===== src/rtl/axi4l2apb.sv =====
// rtl/axi4l2apb.sv - AXI4-Lite slave to APB master bridge, one transaction in flight
module axi4l2apb #(
    parameter int unsigned TIMEOUT = 256
) (
    input  logic        aclk,
    input  logic        aresetn,
    input  logic [31:0] axi_awaddr,
    input  logic        axi_awvalid,
    output logic        axi_awready,
    input  logic [31:0] axi_wdata,
    input  logic [3:0]  axi_wstrb,
    input  logic        axi_wvalid,
    output logic        axi_wready,
    output logic [1:0]  axi_bresp,
    output logic        axi_bvalid,
    input  logic        axi_bready,
    input  logic [31:0] axi_araddr,
    input  logic        axi_arvalid,
    output logic        axi_arready,
    output logic [31:0] axi_rdata,
    output logic [1:0]  axi_rresp,
    output logic        axi_rvalid,
    input  logic        axi_rready,
    output logic [31:0] apb_paddr,
    output logic        apb_pwrite,
    output logic [31:0] apb_pwdata,
    output logic [3:0]  apb_pstrb,
    output logic        apb_psel,
    output logic        apb_penable,
    input  logic [31:0] apb_prdata,
    input  logic        apb_pready,
    input  logic        apb_pslverr
);

    typedef enum logic [2:0] {
        S_IDLE,
        S_SETUP,
        S_ACCESS,
        S_WRESP,
        S_RRESP
    } state_t;

    localparam logic [1:0] RESP_OKAY   = 2'b00;
    localparam logic [1:0] RESP_SLVERR = 2'b10;

    state_t      state_q;
    logic        last_wr_q;
    logic [31:0] paddr_q;
    logic [31:0] pwdata_q;
    logic [3:0]  pstrb_q;
    logic        pwrite_q;
    logic        psel_q;
    logic        penable_q;
    logic [31:0] rdata_q;
    logic [1:0]  resp_q;
    logic [31:0] tcnt_q;

    logic in_idle;
    logic wr_elig;
    logic rd_elig;
    logic grant_wr;
    logic grant_rd;
    logic timeout_hit;

    // Round-robin grant: the type not served last wins a tie; ready only in idle and out of reset
    always_comb begin
        in_idle  = (state_q == S_IDLE) && aresetn;
        wr_elig  = axi_awvalid && axi_wvalid;
        rd_elig  = axi_arvalid;
        grant_wr = in_idle && wr_elig && (!rd_elig || !last_wr_q);
        grant_rd = in_idle && rd_elig && !grant_wr;
    end

    // The last stalled ACCESS cycle is the one where the counter already holds TIMEOUT-1
    assign timeout_hit = (TIMEOUT != 0) && !apb_pready && (tcnt_q == TIMEOUT - 1);

    assign axi_awready = grant_wr;
    assign axi_wready  = grant_wr;
    assign axi_arready = grant_rd;
    assign axi_bvalid  = (state_q == S_WRESP);
    assign axi_rvalid  = (state_q == S_RRESP);
    assign axi_bresp   = resp_q;
    assign axi_rresp   = resp_q;
    assign axi_rdata   = rdata_q;
    assign apb_paddr   = paddr_q;
    assign apb_pwrite  = pwrite_q;
    assign apb_pwdata  = pwdata_q;
    assign apb_pstrb   = pstrb_q;
    assign apb_psel    = psel_q;
    assign apb_penable = penable_q;

    // Bridge FSM: accept one AXI request, run SETUP/ACCESS on APB, hold the AXI response until taken
    always_ff @(posedge aclk) begin
        if (!aresetn) begin
            state_q   <= S_IDLE;
            last_wr_q <= 1'b0;
            paddr_q   <= '0;
            pwdata_q  <= '0;
            pstrb_q   <= '0;
            pwrite_q  <= 1'b0;
            psel_q    <= 1'b0;
            penable_q <= 1'b0;
            rdata_q   <= '0;
            resp_q    <= RESP_OKAY;
            tcnt_q    <= '0;
        end else begin
            case (state_q)
                S_IDLE: begin
                    if (grant_wr) begin
                        paddr_q   <= axi_awaddr;
                        pwdata_q  <= axi_wdata;
                        pstrb_q   <= axi_wstrb;
                        pwrite_q  <= 1'b1;
                        last_wr_q <= 1'b1;
                        psel_q    <= 1'b1;
                        penable_q <= 1'b0;
                        state_q   <= S_SETUP;
                    end else if (grant_rd) begin
                        paddr_q   <= axi_araddr;
                        pstrb_q   <= 4'b0000;
                        pwrite_q  <= 1'b0;
                        last_wr_q <= 1'b0;
                        psel_q    <= 1'b1;
                        penable_q <= 1'b0;
                        state_q   <= S_SETUP;
                    end
                end
                S_SETUP: begin
                    penable_q <= 1'b1;
                    tcnt_q    <= '0;
                    state_q   <= S_ACCESS;
                end
                S_ACCESS: begin
                    if (apb_pready) begin
                        psel_q    <= 1'b0;
                        penable_q <= 1'b0;
                        resp_q    <= apb_pslverr ? RESP_SLVERR : RESP_OKAY;
                        if (!pwrite_q) begin
                            rdata_q <= apb_prdata;
                        end
                        state_q   <= pwrite_q ? S_WRESP : S_RRESP;
                    end else if (timeout_hit) begin
                        psel_q    <= 1'b0;
                        penable_q <= 1'b0;
                        resp_q    <= RESP_SLVERR;
                        if (!pwrite_q) begin
                            rdata_q <= '0;
                        end
                        state_q   <= pwrite_q ? S_WRESP : S_RRESP;
                    end else begin
                        tcnt_q <= tcnt_q + 32'd1;
                    end
                end
                S_WRESP: begin
                    if (axi_bready) begin
                        state_q <= S_IDLE;
                    end
                end
                S_RRESP: begin
                    if (axi_rready) begin
                        state_q <= S_IDLE;
                    end
                end
                default: begin
                    state_q <= S_IDLE;
                end
            endcase
        end
    end

endmodule


===== config.mk =====
export PLATFORM = asap7
export DESIGN_NAME = axi4l2apb
export DESIGN_NICKNAME = d
export VERILOG_FILES = /design/src/rtl/axi4l2apb.sv
export SDC_FILE = /design/constraint.sdc
export NUM_CORES = 1
export LEC_CHECK = 0
export BUFFER_PORTS_ARGS = -buffer_cell BUFx2_ASAP7_75t_R
export CAP_MARGIN = 20
export CORE_MARGIN = 1.2
export CORE_UTILIZATION = 45
export CORNER = WC
export CTS_CLUSTER_SIZE = 16
export DETAILED_ROUTE_END_ITERATION = 8
export GPL_TIMING_DRIVEN = 0
export PLACE_DENSITY_LB_ADDON = 0.05
export SETUP_SLACK_MARGIN = 30.0
export SLEW_MARGIN = 20
export SYNTH_ARGS = -nofsm -noshare
export SYNTH_HDL_FRONTEND = slang
export SYNTH_SLANG_ARGS = --single-unit

===== constraint.sdc =====
# times in ps, capacitances in fF
create_clock -name aclk -period 1057 [get_ports aclk]
set_clock_uncertainty 5 [all_clocks]
set_input_delay 0 -clock aclk [delete_from_list [all_inputs] [get_ports aclk]]
set_output_delay 0 -clock aclk [all_outputs]
set_load 0.5 [all_outputs]

# Word level (Yosys, flattened, before mapping)
# Index checks and enable logic that the tools add are counted.
# op_classes
n_addsub	1
n_mul	0
div	0
magnitude_cmp	0
eq_ne	11
shift	0
n_mux	31
n_bitwise	1
n_reduce_logical	26
# op_table
operator	count
$mux 32	8
$pmux 32 s2	1
$add 32x1->32 const B	1
$eq 32x8->1 const B	1
$mux 3	7
$pmux 3 s5	1
$reduce_and 3->1	4
$mux 4	2
$reduce_bool 2->1	4
$logic_and 1x1->1	7
$mux 1	7
$eq 3x2->1 const B	2
$mux 2	3
$ne 3x3->1 const B	2
$reduce_and 2->1	3
$logic_not 1->1	4
$ne 2x1->1 const B	2
$ne 2x2->1 const B	2
$reduce_and 4->1	1
$eq 3x1->1 const B	1
$eq 3x3->1 const B	1
$logic_not 3->1	1
$pmux 1 s3	1
$reduce_bool 3->1	1
3 further kinds	3
# word_totals
ff_bits	140
latchBits	0
mem_bits_rw	0
mem_bits_ro	0
input_bits	141
output_inout_bits	112
elab_cells	80
memories	0

# Depth between registers and ports, before layout
# Gate-level depths: netlist of the first run.
# logic_depth
ltp_word	9
depth_mapped	10
mapped_depth_nobuf	6

# Least setup slack after synthesis of the first run
# No wires, ideal clock.
# synth_timing
path_type	register to register
start	register tcnt_q[0]
end	register tcnt_q[22]
setup_time_ps	29.2
arrival_ps	467.7
required_ps	1022.8
path_slack_ps	555.1
stages_incl_launch_ff	8
n_path_buf	1
synth_period_minus_slack_ps	501.9
cell_sequence	DFFHQNx1 OR4x2 OR3x1 BUFx6f OR3x1 OR5x1 OAI21x1 AND3x2
# synth_between
elab_chain_cells	4
word_cells_on_any_way	8
cone_classes	1 x add/sub; 2 x eq/ne; 3 x mux; 2 x reduce/logical
# synth_rtl
item	line_no	rtl
start, declared	56	logic [31:0] tcnt_q;
start signal, assigned	151	tcnt_q <= tcnt_q + 32'd1;
$add 32x1->32 or $eq 32x8->1 (tied branches)	151, 75	
$mux 32 or $logic_and 1x1->1 (tied branches)	142, 75	
$mux 32 or $ne 2x2->1 (tied branches)	-	
$pmux 32 s2 or $reduce_and 3->1 (tied branches)	-	
# Several ways; a longest one is shown, not always the timed one. The select of a mux whose other input is x is not followed.
# A chain may end at the register's enable or synchronous reset.

# Worst setup path after layout of the first run
# layout_timing
start	register state_q[1]
end	output axi_wready
# layout_between
elab_chain_cells	4
# layout_rtl
item	line_no	rtl
start, declared	46	state_t state_q;
start signal, assigned	141	state_q <= pwrite_q ? S_WRESP : S_RRESP;
start signal, assigned	149	state_q <= pwrite_q ? S_WRESP : S_RRESP;
$logic_not 3->1	67	in_idle = (state_q == S_IDLE) && aresetn;
$logic_and 1x1->1	67	
$logic_and 1x1->1 (2 in series)	70	grant_wr = in_idle && wr_elig && (!rd_elig || !last_wr_q);
end, declared	13	output logic axi_wready,
# Every way passes these cells.

==> results.sh, run 1 <==
export IMPL_place_congestion=0.543
export IMPL_grt_pass1_vias=8573
export IMPL_rows=54
export IMPL_peakVddDrop_mv=1.06
export IMPL_grt_pass1_wl_um=4120
export IMPL_cp_num_buf_inv=6
export IMPL_cp_slowest_stage_delay_ps=77
export IMPL_detailed_place_hpwl_um=1820
export IMPL_ioPinCount=253
export IMPL_ant_nets=0
export IMPL_dpl_instance_area_um2=119
export IMPL_drive_above_1_share=0.609
export IMPL_chipWidth_um=17.1
export IMPL_finalMaxSlewViolations=0
export IMPL_fmaxAchievable_mhz=1610
export IMPL_path_delay_family="buffers and inverters"
export IMPL_rrSetupSlack_ps=510
export IMPL_avgSynthCellArea_um2=0.119
export IMPL_tightest_slew_ps=125
export IMPL_hold_viol_final=0
export IMPL_drc=0
export IMPL_clockBufferDepth=2
export IMPL_grt_max_degree=17
export IMPL_synth_fa_ha_area_frac=0
export IMPL_stdcell_area_um2=152
export IMPL_clock_latency_ps=126
export IMPL_setup_viol=0
export IMPL_post_route_min_period_ps=621
export IMPL_synth_comb_area_leader="compound AO/OA/AOI/OAI gates"
export IMPL_fillers=1088
export IMPL_ys_types=30
export IMPL_area_delta_synth_final_pct=55.7
export IMPL_initial_utilization=0.456
export IMPL_wirelength_um=2800
export IMPL_io_buffer_count=248
export IMPL_hold_class="input port to flip-flop"
export IMPL_crit_type="flip-flop to output pin"
export IMPL_required_ps=1052
export IMPL_synthSimpleGateAreaFrac=0.210
export IMPL_multi_input_area_um2=42.7
export IMPL_p_total_mw=0.457
export IMPL_h_tree_depth=4
export IMPL_syn_cell_area_um2=97.7
export IMPL_cts_tree="built"
export IMPL_ys_seq_area_frac=0.415
export IMPL_routed_via_density=6.08
export IMPL_status="finished clean"
export IMPL_synth_xor_area_frac=0.00493
export IMPL_clk_pin_slew_ps=24
export IMPL_path_cells="BUFx2 > AND4x2 > NAND2x1 > BUFx2 > INVx1 > BUFx2 > BUFx2 > BUFx2"
export IMPL_cp_arrival_ps=616
export IMPL_n_antenna_cell=0
export IMPL_clock_sinks=139
export IMPL_yosys_warnings=1
export IMPL_drtIter0Drc=183
export IMPL_synthCells=822
export IMPL_overflow=0
export IMPL_critPathMaxFanout=11
export IMPL_endpoint_kind="output pin"
export IMPL_grt_usage=0.107
export IMPL_mostFrequentLayoutCells="700 x BUFx2, 153 x INVx1, 139 x DFFHQNx1"
export IMPL_maxCapViolations=0
export IMPL_p_leak_nw=2230
export IMPL_nNetsFinal=1592
export IMPL_powerDensity_mw_per_mm2=3010
export IMPL_vias=9561
export IMPL_mostFrequentLayoutCell="BUFx2"
export IMPL_die_h_um=17.1
export IMPL_synth_compound_area_share=0.221
export IMPL_finalCritPeriodShare=0.588
export IMPL_cp_slowest_cell="AND4x2"
export IMPL_yosys_register_bits=139
export IMPL_register_area_um2=40.5
export IMPL_numCtsBuffers=17
export IMPL_whs_ps=4.69
export IMPL_cpMostUsedCell="BUFx2"
export IMPL_cts_setup_buffers=0
export IMPL_rsz0062_at_grt="no"
export IMPL_clockRootBuffer="BUFx4"
export IMPL_dr_pass1_iters=4
export IMPL_start_kind="flip-flop"
export IMPL_tns_ps=0
export IMPL_core_area_um2=214
export IMPL_die_area_um2=294
export IMPL_timing_slew_headroom=0.609
export IMPL_avgRoutedWirePerCell_um=1.78
## path summary, 6_finish.rpt
| path | from | to | depth (start not counted) |
|---|---|---|---|
| setup / recovery | state_q[1] | axi_wready | 8 |
| hold / removal | apb_prdata[12] | axi_rdata[12] | 6 |
| hold reg to reg | apb_penable | apb_penable | 1 |
| setup reg to reg | tcnt_q[19] | axi_rdata[30] | 9 |
## what timing repair did
action,4_1_cts,5_1_grt
endpoints found under the hold margin,106,60
hold buffers,245,116
resized for setup,0,0
## worst register-to-register path, stage delays in order, from the launching register on
cell and delay [ps]:
DFFHQNx1 109, AND4x1 57, AND5x1 71, AND4x2 76, OA21x2 42, BUFx3 34
BUFx3 52, NOR2x1 25, OA21x2 38, BUFx2 28
## synth_stat cells
library cell  number  area (um2)
AND2x2            12        1.05
AND3x1            78        6.82
AND3x2             1       0.102
AND4x1             4       0.408
AND4x2             2       0.233
AND5x1             4       0.467
AO21x1            39        3.41
AO31x2             2       0.467
AO32x1             4       0.467
AOI211x1           2       0.350
AOI21x1            5       0.583
AOI221x1           1       0.204
BUFx2             90        6.56
BUFx3              7       0.612
BUFx6f             4       0.583
DFFHQNx1         139        40.5
INVx1            153        6.69
NAND2x1           38        3.32
NOR2x1            37        3.24
NOR3x1             1       0.160
OA211x2           78        9.10
OA21x2            44        4.49
OAI21x1           22        2.57
OR2x2              7       0.612
OR3x1             29        2.54
OR4x1             11        1.12
OR4x2              1       0.117
OR5x1              3       0.350
TIELOx1            1      0.0437
XOR2x2             3       0.481
## stage by stage
step / setup slack [ps] / instances / util
5_1_grt: 408 / 1572 / 0.710
3_5_place_dp: 521 / 1179 / 0.555
2_1_floorplan: 555 / 823 / -
3_3_place_gp: 522 / 1179 / 0.555
6_report: 436 / 1572 / 0.710
4_1_cts: 435 / 1456 / 0.671
## flip-flops by register name, indices dropped and copies added (netlist names)
| signal | cells |
|---|---|
| apb_pwrite | 1 |
| state_q | 3 |
| apb_pstrb | 4 |
| axi_rdata | 32 |
| apb_psel | 1 |
| apb_paddr | 32 |
| axi_bresp | 1 |
| apb_penable | 1 |
| apb_pwdata | 32 |
| tcnt_q | 32 |
## cells by family after synthesis
logic type	Yosys count
flops	139
compound gates	197
xor+xnor	3
simple gates	228
other cells	1
buf+inv	254
## routing by layer
layer	track usage	vias to the layer above	wire, um
M7	0	-	0
M6	0	2	0
M5	0.0480	4	165
M4	0.0323	159	257
M3	0.198	575	1300
M2	0.247	4888	1080
M1	-	3933	-
## final cells by class
type	instances	area share
repair buffers	609	0.292
multi-input cells	428	0.281
flip-flops and latches	139	0.267
plain buffers	101	0.0510
inverters	153	0.0440
clock buffers	26	0.0393
well taps	108	0.0207
clock inverters	6	0.00537
tie cells	2	0.000575
## report_power, final
| part | internal [mW] | total, mW | leakage, nW | switching, mW |
|---|---|---|---|---|
| clock network | 0.0968 | 0.149 | 136 | 0.0520 |
| logic | 0.0839 | 0.153 | 1740 | 0.0677 |
| registers | 0.147 | 0.155 | 361 | 0.00733 |
(Power assumes the default switching activity.)
==> inputs of run 2 (changes only) <==
==> constraint.sdc (replaced) <==
# times in ps, capacitances in fF
create_clock -name aclk -period 553 [get_ports aclk]
set_clock_uncertainty 5 [all_clocks]
set_input_delay 0 -clock aclk [delete_from_list [all_inputs] [get_ports aclk]]
set_output_delay 0 -clock aclk [all_outputs]
set_load 0.5 [all_outputs]
==> run 2 against run 1 <==
  * Global-route usage is 0.11 points higher
  * Routed wire length is 1.2% higher
  * Non-clock buffer count is 20 higher
  * Clock power is 91% higher
  * First-iteration DRC count is 23% lower
  * Sequential cell count stayed put
  * Cell area is 1.2% higher
  * Hold slack worse by 1.2 ps
  * Final cell count is 1.3% higher
  * Critical endpoint is now tcnt_q[22]
  * Largest power group is now combinational cells
==> results.sh, run 2 (same netlist as run 1, synthesis figures left out) <==
export IMPL_required_ps=650
export IMPL_crit_type="flip-flop to flip-flop"
export IMPL_clock_sinks=139
export IMPL_rows=54
export IMPL_grt_max_degree=17
export IMPL_vias=9708
export IMPL_hold_class="input port to flip-flop"
export IMPL_wirelength_um=2840
export IMPL_avgRoutedWirePerCell_um=1.78
export IMPL_detailed_place_hpwl_um=1820
export IMPL_cts_tree="built"
export IMPL_ioPinCount=253
export IMPL_post_route_min_period_ps=511
export IMPL_nNetsFinal=1612
export IMPL_power_internal_mw=0.628
export IMPL_endpoint_kind="flip-flop"
export IMPL_h_tree_depth=4
export IMPL_hold_viol_final=0
export IMPL_cp_arrival_ps=608
export IMPL_start_kind="flip-flop"
export IMPL_clk_pin_slew_ps=23
export IMPL_chipWidth_um=17.1
export IMPL_maxCapViolations=0
export IMPL_fillers=1086
export IMPL_peakVddDrop_mv=2.04
export IMPL_initial_utilization=0.456
export IMPL_finish_utilization=0.719
export IMPL_setup_viol=0
export IMPL_clock_latency_ps=125
export IMPL_overflow=0
export IMPL_finalMaxSlewViolations=0
export IMPL_io_buffer_count=248
export IMPL_tightest_slew_ps=124
export IMPL_grt_usage=0.108
export IMPL_critPathMaxFanout=10
export IMPL_die_area_um2=294
export IMPL_dr_pass1_iters=4
export IMPL_routed_via_density=6.10
export IMPL_numCtsBuffers=17
export IMPL_p_sw_mw=0.244
export IMPL_drive_above_1_share=0.616
export IMPL_fmaxAchievable_mhz=1960
export IMPL_n_antenna_cell=0
export IMPL_ant_nets=0
export IMPL_grt_pass1_vias=8664
export IMPL_status="finished clean"
export IMPL_whs_ps=3.49
export IMPL_core_area_um2=214
export IMPL_drtIter0Drc=141
export IMPL_place_congestion=0.543
export IMPL_clockRootBuffer="BUFx4"
export IMPL_powerDensity_mw_per_mm2=5680
export IMPL_pwr_share_clk=0.325
export IMPL_switching_share=0.279
export IMPL_clockBufferDepth=2
export IMPL_timing_slew_headroom=0.614
export IMPL_finalCritPeriodShare=0.924
export IMPL_grt_pass1_wl_um=4160
export IMPL_seq_power_share=0.337
export IMPL_power_frac_comb=0.338
export IMPL_tns_ps=0
export IMPL_area_delta_synth_final_pct=57.5
export IMPL_mostFrequentLayoutCell="BUFx2"
export IMPL_mostFrequentLayoutCells="714 x BUFx2, 152 x INVx1, 139 x DFFHQNx1"
export IMPL_die_h_um=17.1
export IMPL_rsz0062_at_grt="yes"
export IMPL_drc=0
export IMPL_p_leak_nw=2270
[run 2: changes by cell type in the layout (fill, tap and decap cells not counted), sizes merged]
cell,previous run,this run
BUF,736,756
[run 2: final cells by class]
type	count	area, um2	area share
timing repair buffer	629	45.9	0.298
multi-input combinational	428	42.7	0.278
sequential	139	40.5	0.263
buffer	101	7.99	0.0519
inverter	153	6.72	0.0437
clock buffer	26	5.98	0.0388
tap	108	3.15	0.0205
clock inverter	6	0.816	0.00531
tie	2	0.0875	0.000569
[run 2: path summary, 6_finish.rpt]
kind | cells past startpoint | startpoint | endpoint | slack, ps
worst min-delay path | 5 | apb_pready | axi_rdata[30] | 3
worst max-delay path | 7 | tcnt_q[1] | tcnt_q[22] | 42
worst max register to register | 7 | tcnt_q[1] | tcnt_q[22] | 42
worst min register to register | 1 | apb_penable | apb_penable | 83
[run 2: per-layer routing]
metal,up-vias,routed length [um],GRT usage
M7,-,0,0
M6,2,0,0
M5,4,174,0.0480
M4,163,274,0.0323
M3,593,1320,0.203
M2,4973,1070,0.247
M1,3973,-,-
[run 2: power by group through the flow]
| stage | logic, mW | clock network [mW] | registers (mW) |
|---|---|---|---|
| final | 0.295 | 0.284 | 0.294 |
| after global routing | 0.311 | 0.294 | 0.296 |
| after CTS | 0.279 | 0.286 | 0.294 |
| after detailed placement | 0.238 | 0 | 0.304 |
| after global placement | 0.240 | 0 | 0.304 |
| after floorplan | 0.175 | 0 | 0.302 |
[run 2: timing repair]
action                     in CTS  in global routing
hold endpoints to repair      106                 60
hold buffers                  247                112
setup endpoints to repair      10                 23
setup buffers                  12                 10
pin swaps                       0                  3
resized for setup               8                  5
[run 2: worst max-delay path, stage by stage, from the launching register on]
cell and delay [ps]:
DFFHQNx1 99, OR4x2 95, OR3x1 55, BUFx6f 35, OR3x1 52, OR5x1 83
OAI21x1 22, AND3x2 43
[run 2: through the flow]
step	instance area, um2	power (mW)	std cells	worst slack, ps
CTS	145	0.860	1470	28.7
global route	154	0.901	1592	24.6
finish	154	0.874	1592	42.1
global placement	119	0.543	1179	18.4
detailed placement	119	0.542	1179	16.9
floorplan	97.7	0.477	823	51.1
==> inputs of run 3 (changes only) <==
--- a/config.mk
+++ b/config.mk
@@ -7,6 +7,7 @@
 export LEC_CHECK = 0
 export BUFFER_PORTS_ARGS = -buffer_cell BUFx2_ASAP7_75t_R
 export CAP_MARGIN = 20
+export CORE_ASPECT_RATIO = 0.9
 export CORE_MARGIN = 1.2
 export CORE_UTILIZATION = 45
 export CORNER = WC
==> run 3 against run 2 <==
  * Power shrank 2.0%
  * Hold slack better by 1.9 ps
  * Cell area is 0.42% lower
  * Core utilization increased by 0.20 points
  * Fmax is 0.52% lower
  * Critical endpoint unchanged
  * Die area barely moved
  * Global-route usage fell by 0.10 points
  * Largest power group unchanged
==> results.sh, run 3 (same netlist as run 1, synthesis figures left out) <==
export IMPL_finalCritPeriodShare=0.929
export IMPL_die_area_um2=294
export IMPL_hold_path_startpoint="apb_prdata[18]"
export IMPL_cp_num_buf_inv=1
export IMPL_cts_tree="built"
export IMPL_status="finished clean"
export IMPL_mostFrequentLayoutCells="700 x BUFx2, 152 x INVx1, 139 x DFFHQNx1"
export IMPL_clockRootBuffer="BUFx4"
export IMPL_wirelength_um=2810
export IMPL_nNetsFinal=1597
export IMPL_cp_slowest_stage_delay_ps=96
export IMPL_fillers=1092
export IMPL_p_leak_nw=2230
export IMPL_required_ps=649
export IMPL_grtUsagem2=0.252
export IMPL_routed_via_density=6.12
export IMPL_critPathMaxFanout=10
export IMPL_peakVddDrop_mv=2.67
export IMPL_h_tree_depth=4
export IMPL_initial_utilization=0.459
export IMPL_io_buffer_count=248
export IMPL_stdcell_count=1571
export IMPL_tns_ps=0
export IMPL_vias=9618
export IMPL_ant_nets=0
export IMPL_hold_class="input port to flip-flop"
export IMPL_dpl_instance_area_um2=119
export IMPL_mostFrequentLayoutCell="BUFx2"
export IMPL_numCtsBuffers=17
export IMPL_n_antenna_cell=0
export IMPL_endpoint_kind="flip-flop"
export IMPL_whs_endpoint="axi_rdata[18]"
export IMPL_grt_pass1_vias=8583
export IMPL_crit_reg2reg_capture="tcnt_q[22]"
export IMPL_stdcell_area_um2=153
export IMPL_cp_slowest_cell="OR4x2"
export IMPL_avgRoutedWirePerCell_um=1.79
export IMPL_clk_pin_slew_ps=26
export IMPL_core_area_um2=213
export IMPL_whs_path_depth=6
export IMPL_rows=51
export IMPL_finalMaxSlewViolations=0
export IMPL_timing_slew_headroom=0.673
export IMPL_grt_max_degree=17
export IMPL_post_route_min_period_ps=514
export IMPL_multi_input_area_um2=42.7
export IMPL_cpMostUsedCell="OR3x1"
export IMPL_crit_type="flip-flop to flip-flop"
export IMPL_dp_cells=1173
export IMPL_detailed_place_hpwl_um=1830
export IMPL_drc=0
export IMPL_rrSetupSlack_ps=39
export IMPL_chipWidth_um=17.9
export IMPL_grt_use_m4=0.0397
export IMPL_dr_pass1_iters=3
export IMPL_overflow=0
export IMPL_m3_usage=0.202
export IMPL_tightest_slew_ps=105
export IMPL_setup_viol=0
export IMPL_drive_above_1_share=0.612
export IMPL_rsz0062_at_grt="no"
export IMPL_clockBufferDepth=2
export IMPL_grt_pass1_wl_um=4090
export IMPL_whs_ps=5.37
export IMPL_hold_viol_final=0
export IMPL_place_congestion=0.541
export IMPL_register_area_um2=40.5
export IMPL_rr_worst_depth=7
export IMPL_timing_rr_start="tcnt_q[2]"
export IMPL_powerDensity_mw_per_mm2=5590
export IMPL_cp_arrival_ps=610
export IMPL_fmaxAchievable_mhz=1950
export IMPL_area_delta_synth_final_pct=56.9
export IMPL_ioPinCount=253
export IMPL_path_delay_family="simple AND/OR/NAND/NOR gates"
export IMPL_grt_usage=0.107
export IMPL_die_h_um=16.4
export IMPL_clock_sinks=139
export IMPL_busiest_layer="M2"
export IMPL_path_cells="OR4x2 > OR3x1 > BUFx6f > OR3x1 > OR5x1 > OAI21x1 > AND3x2"
export IMPL_maxCapViolations=0
export IMPL_clock_latency_ps=124
export IMPL_start_kind="flip-flop"
export IMPL_drtIter0Drc=234
run 3: cell count changes in the layout (fill, tap and decap cells not counted), sizes merged:
cell	change
CKINVDC	+5
BUF	-21
INV	+1
run 3: worst max-delay path by stage:
stage | end | cells after the start | slack [ps] | start
final | tcnt_q[22] | 7 | 39 | tcnt_q[2]
after global routing | axi_rdata[12] | 8 | 31 | tcnt_q[15]
after CTS | tcnt_q[2] | 8 | 32 | tcnt_q[28]
after detailed placement | tcnt_q[5] | 8 | 21 | tcnt_q[19]
after global placement | tcnt_q[0] | 8 | 21 | tcnt_q[17]
after floorplan | tcnt_q[22] | 7 | 51 | tcnt_q[0]
run 3: stage by stage:
stage               total power [mW]  utilization  worst slack, ps
CTS                            0.838        0.681             32.5
finish                         0.857        0.721             39.4
floorplan                      0.477            -             51.1
detailed placement             0.543        0.559             20.9
global placement               0.543        0.559             21.4
global route                   0.882        0.721             30.9
run 3: tightest hold or removal path, stage by stage:
cell and delay, ps:
BUFx2 23, BUFx2 26, BUFx2 26, AND3x1 22, BUFx2 26, OA21x2 34
run 3: layer usage:
layer / routed length, um / part of all wire
M2: 1080 / 0.39
M3: 1300 / 0.46
M4: 297 / 0.11
M5: 125 / 0.044
M6: 0 / 0
M7: 0 / 0
run 3: layout make-up:
| type | instances | share of cell area |
|---|---|---|
| tap | 102 | 0.0194 |
| inverter | 153 | 0.0439 |
| multi-input combinational | 428 | 0.279 |
| sequential | 139 | 0.265 |
| tie | 2 | 0.000571 |
| clock buffer | 20 | 0.0305 |
| timing repair buffer | 614 | 0.293 |
| buffer | 101 | 0.0526 |
| clock inverter | 12 | 0.0171 |
run 3: repair_timing:
action	in CTS	in global routing
setup buffers	9	6
hold endpoints to repair	106	67
endpoints found under the setup margin	11	12
pin swaps	1	2
gates cloned	0	0
hold buffers	245	106
gates resized for setup	10	5
run 3: power by group:
part	leakage (nW)	internal [mW]	total [mW]	switching (mW)
registers	361	0.282	0.294	0.0122
logic	1750	0.162	0.297	0.133
clock network	122	0.155	0.265	0.110
total	2230	0.599	0.857	0.256
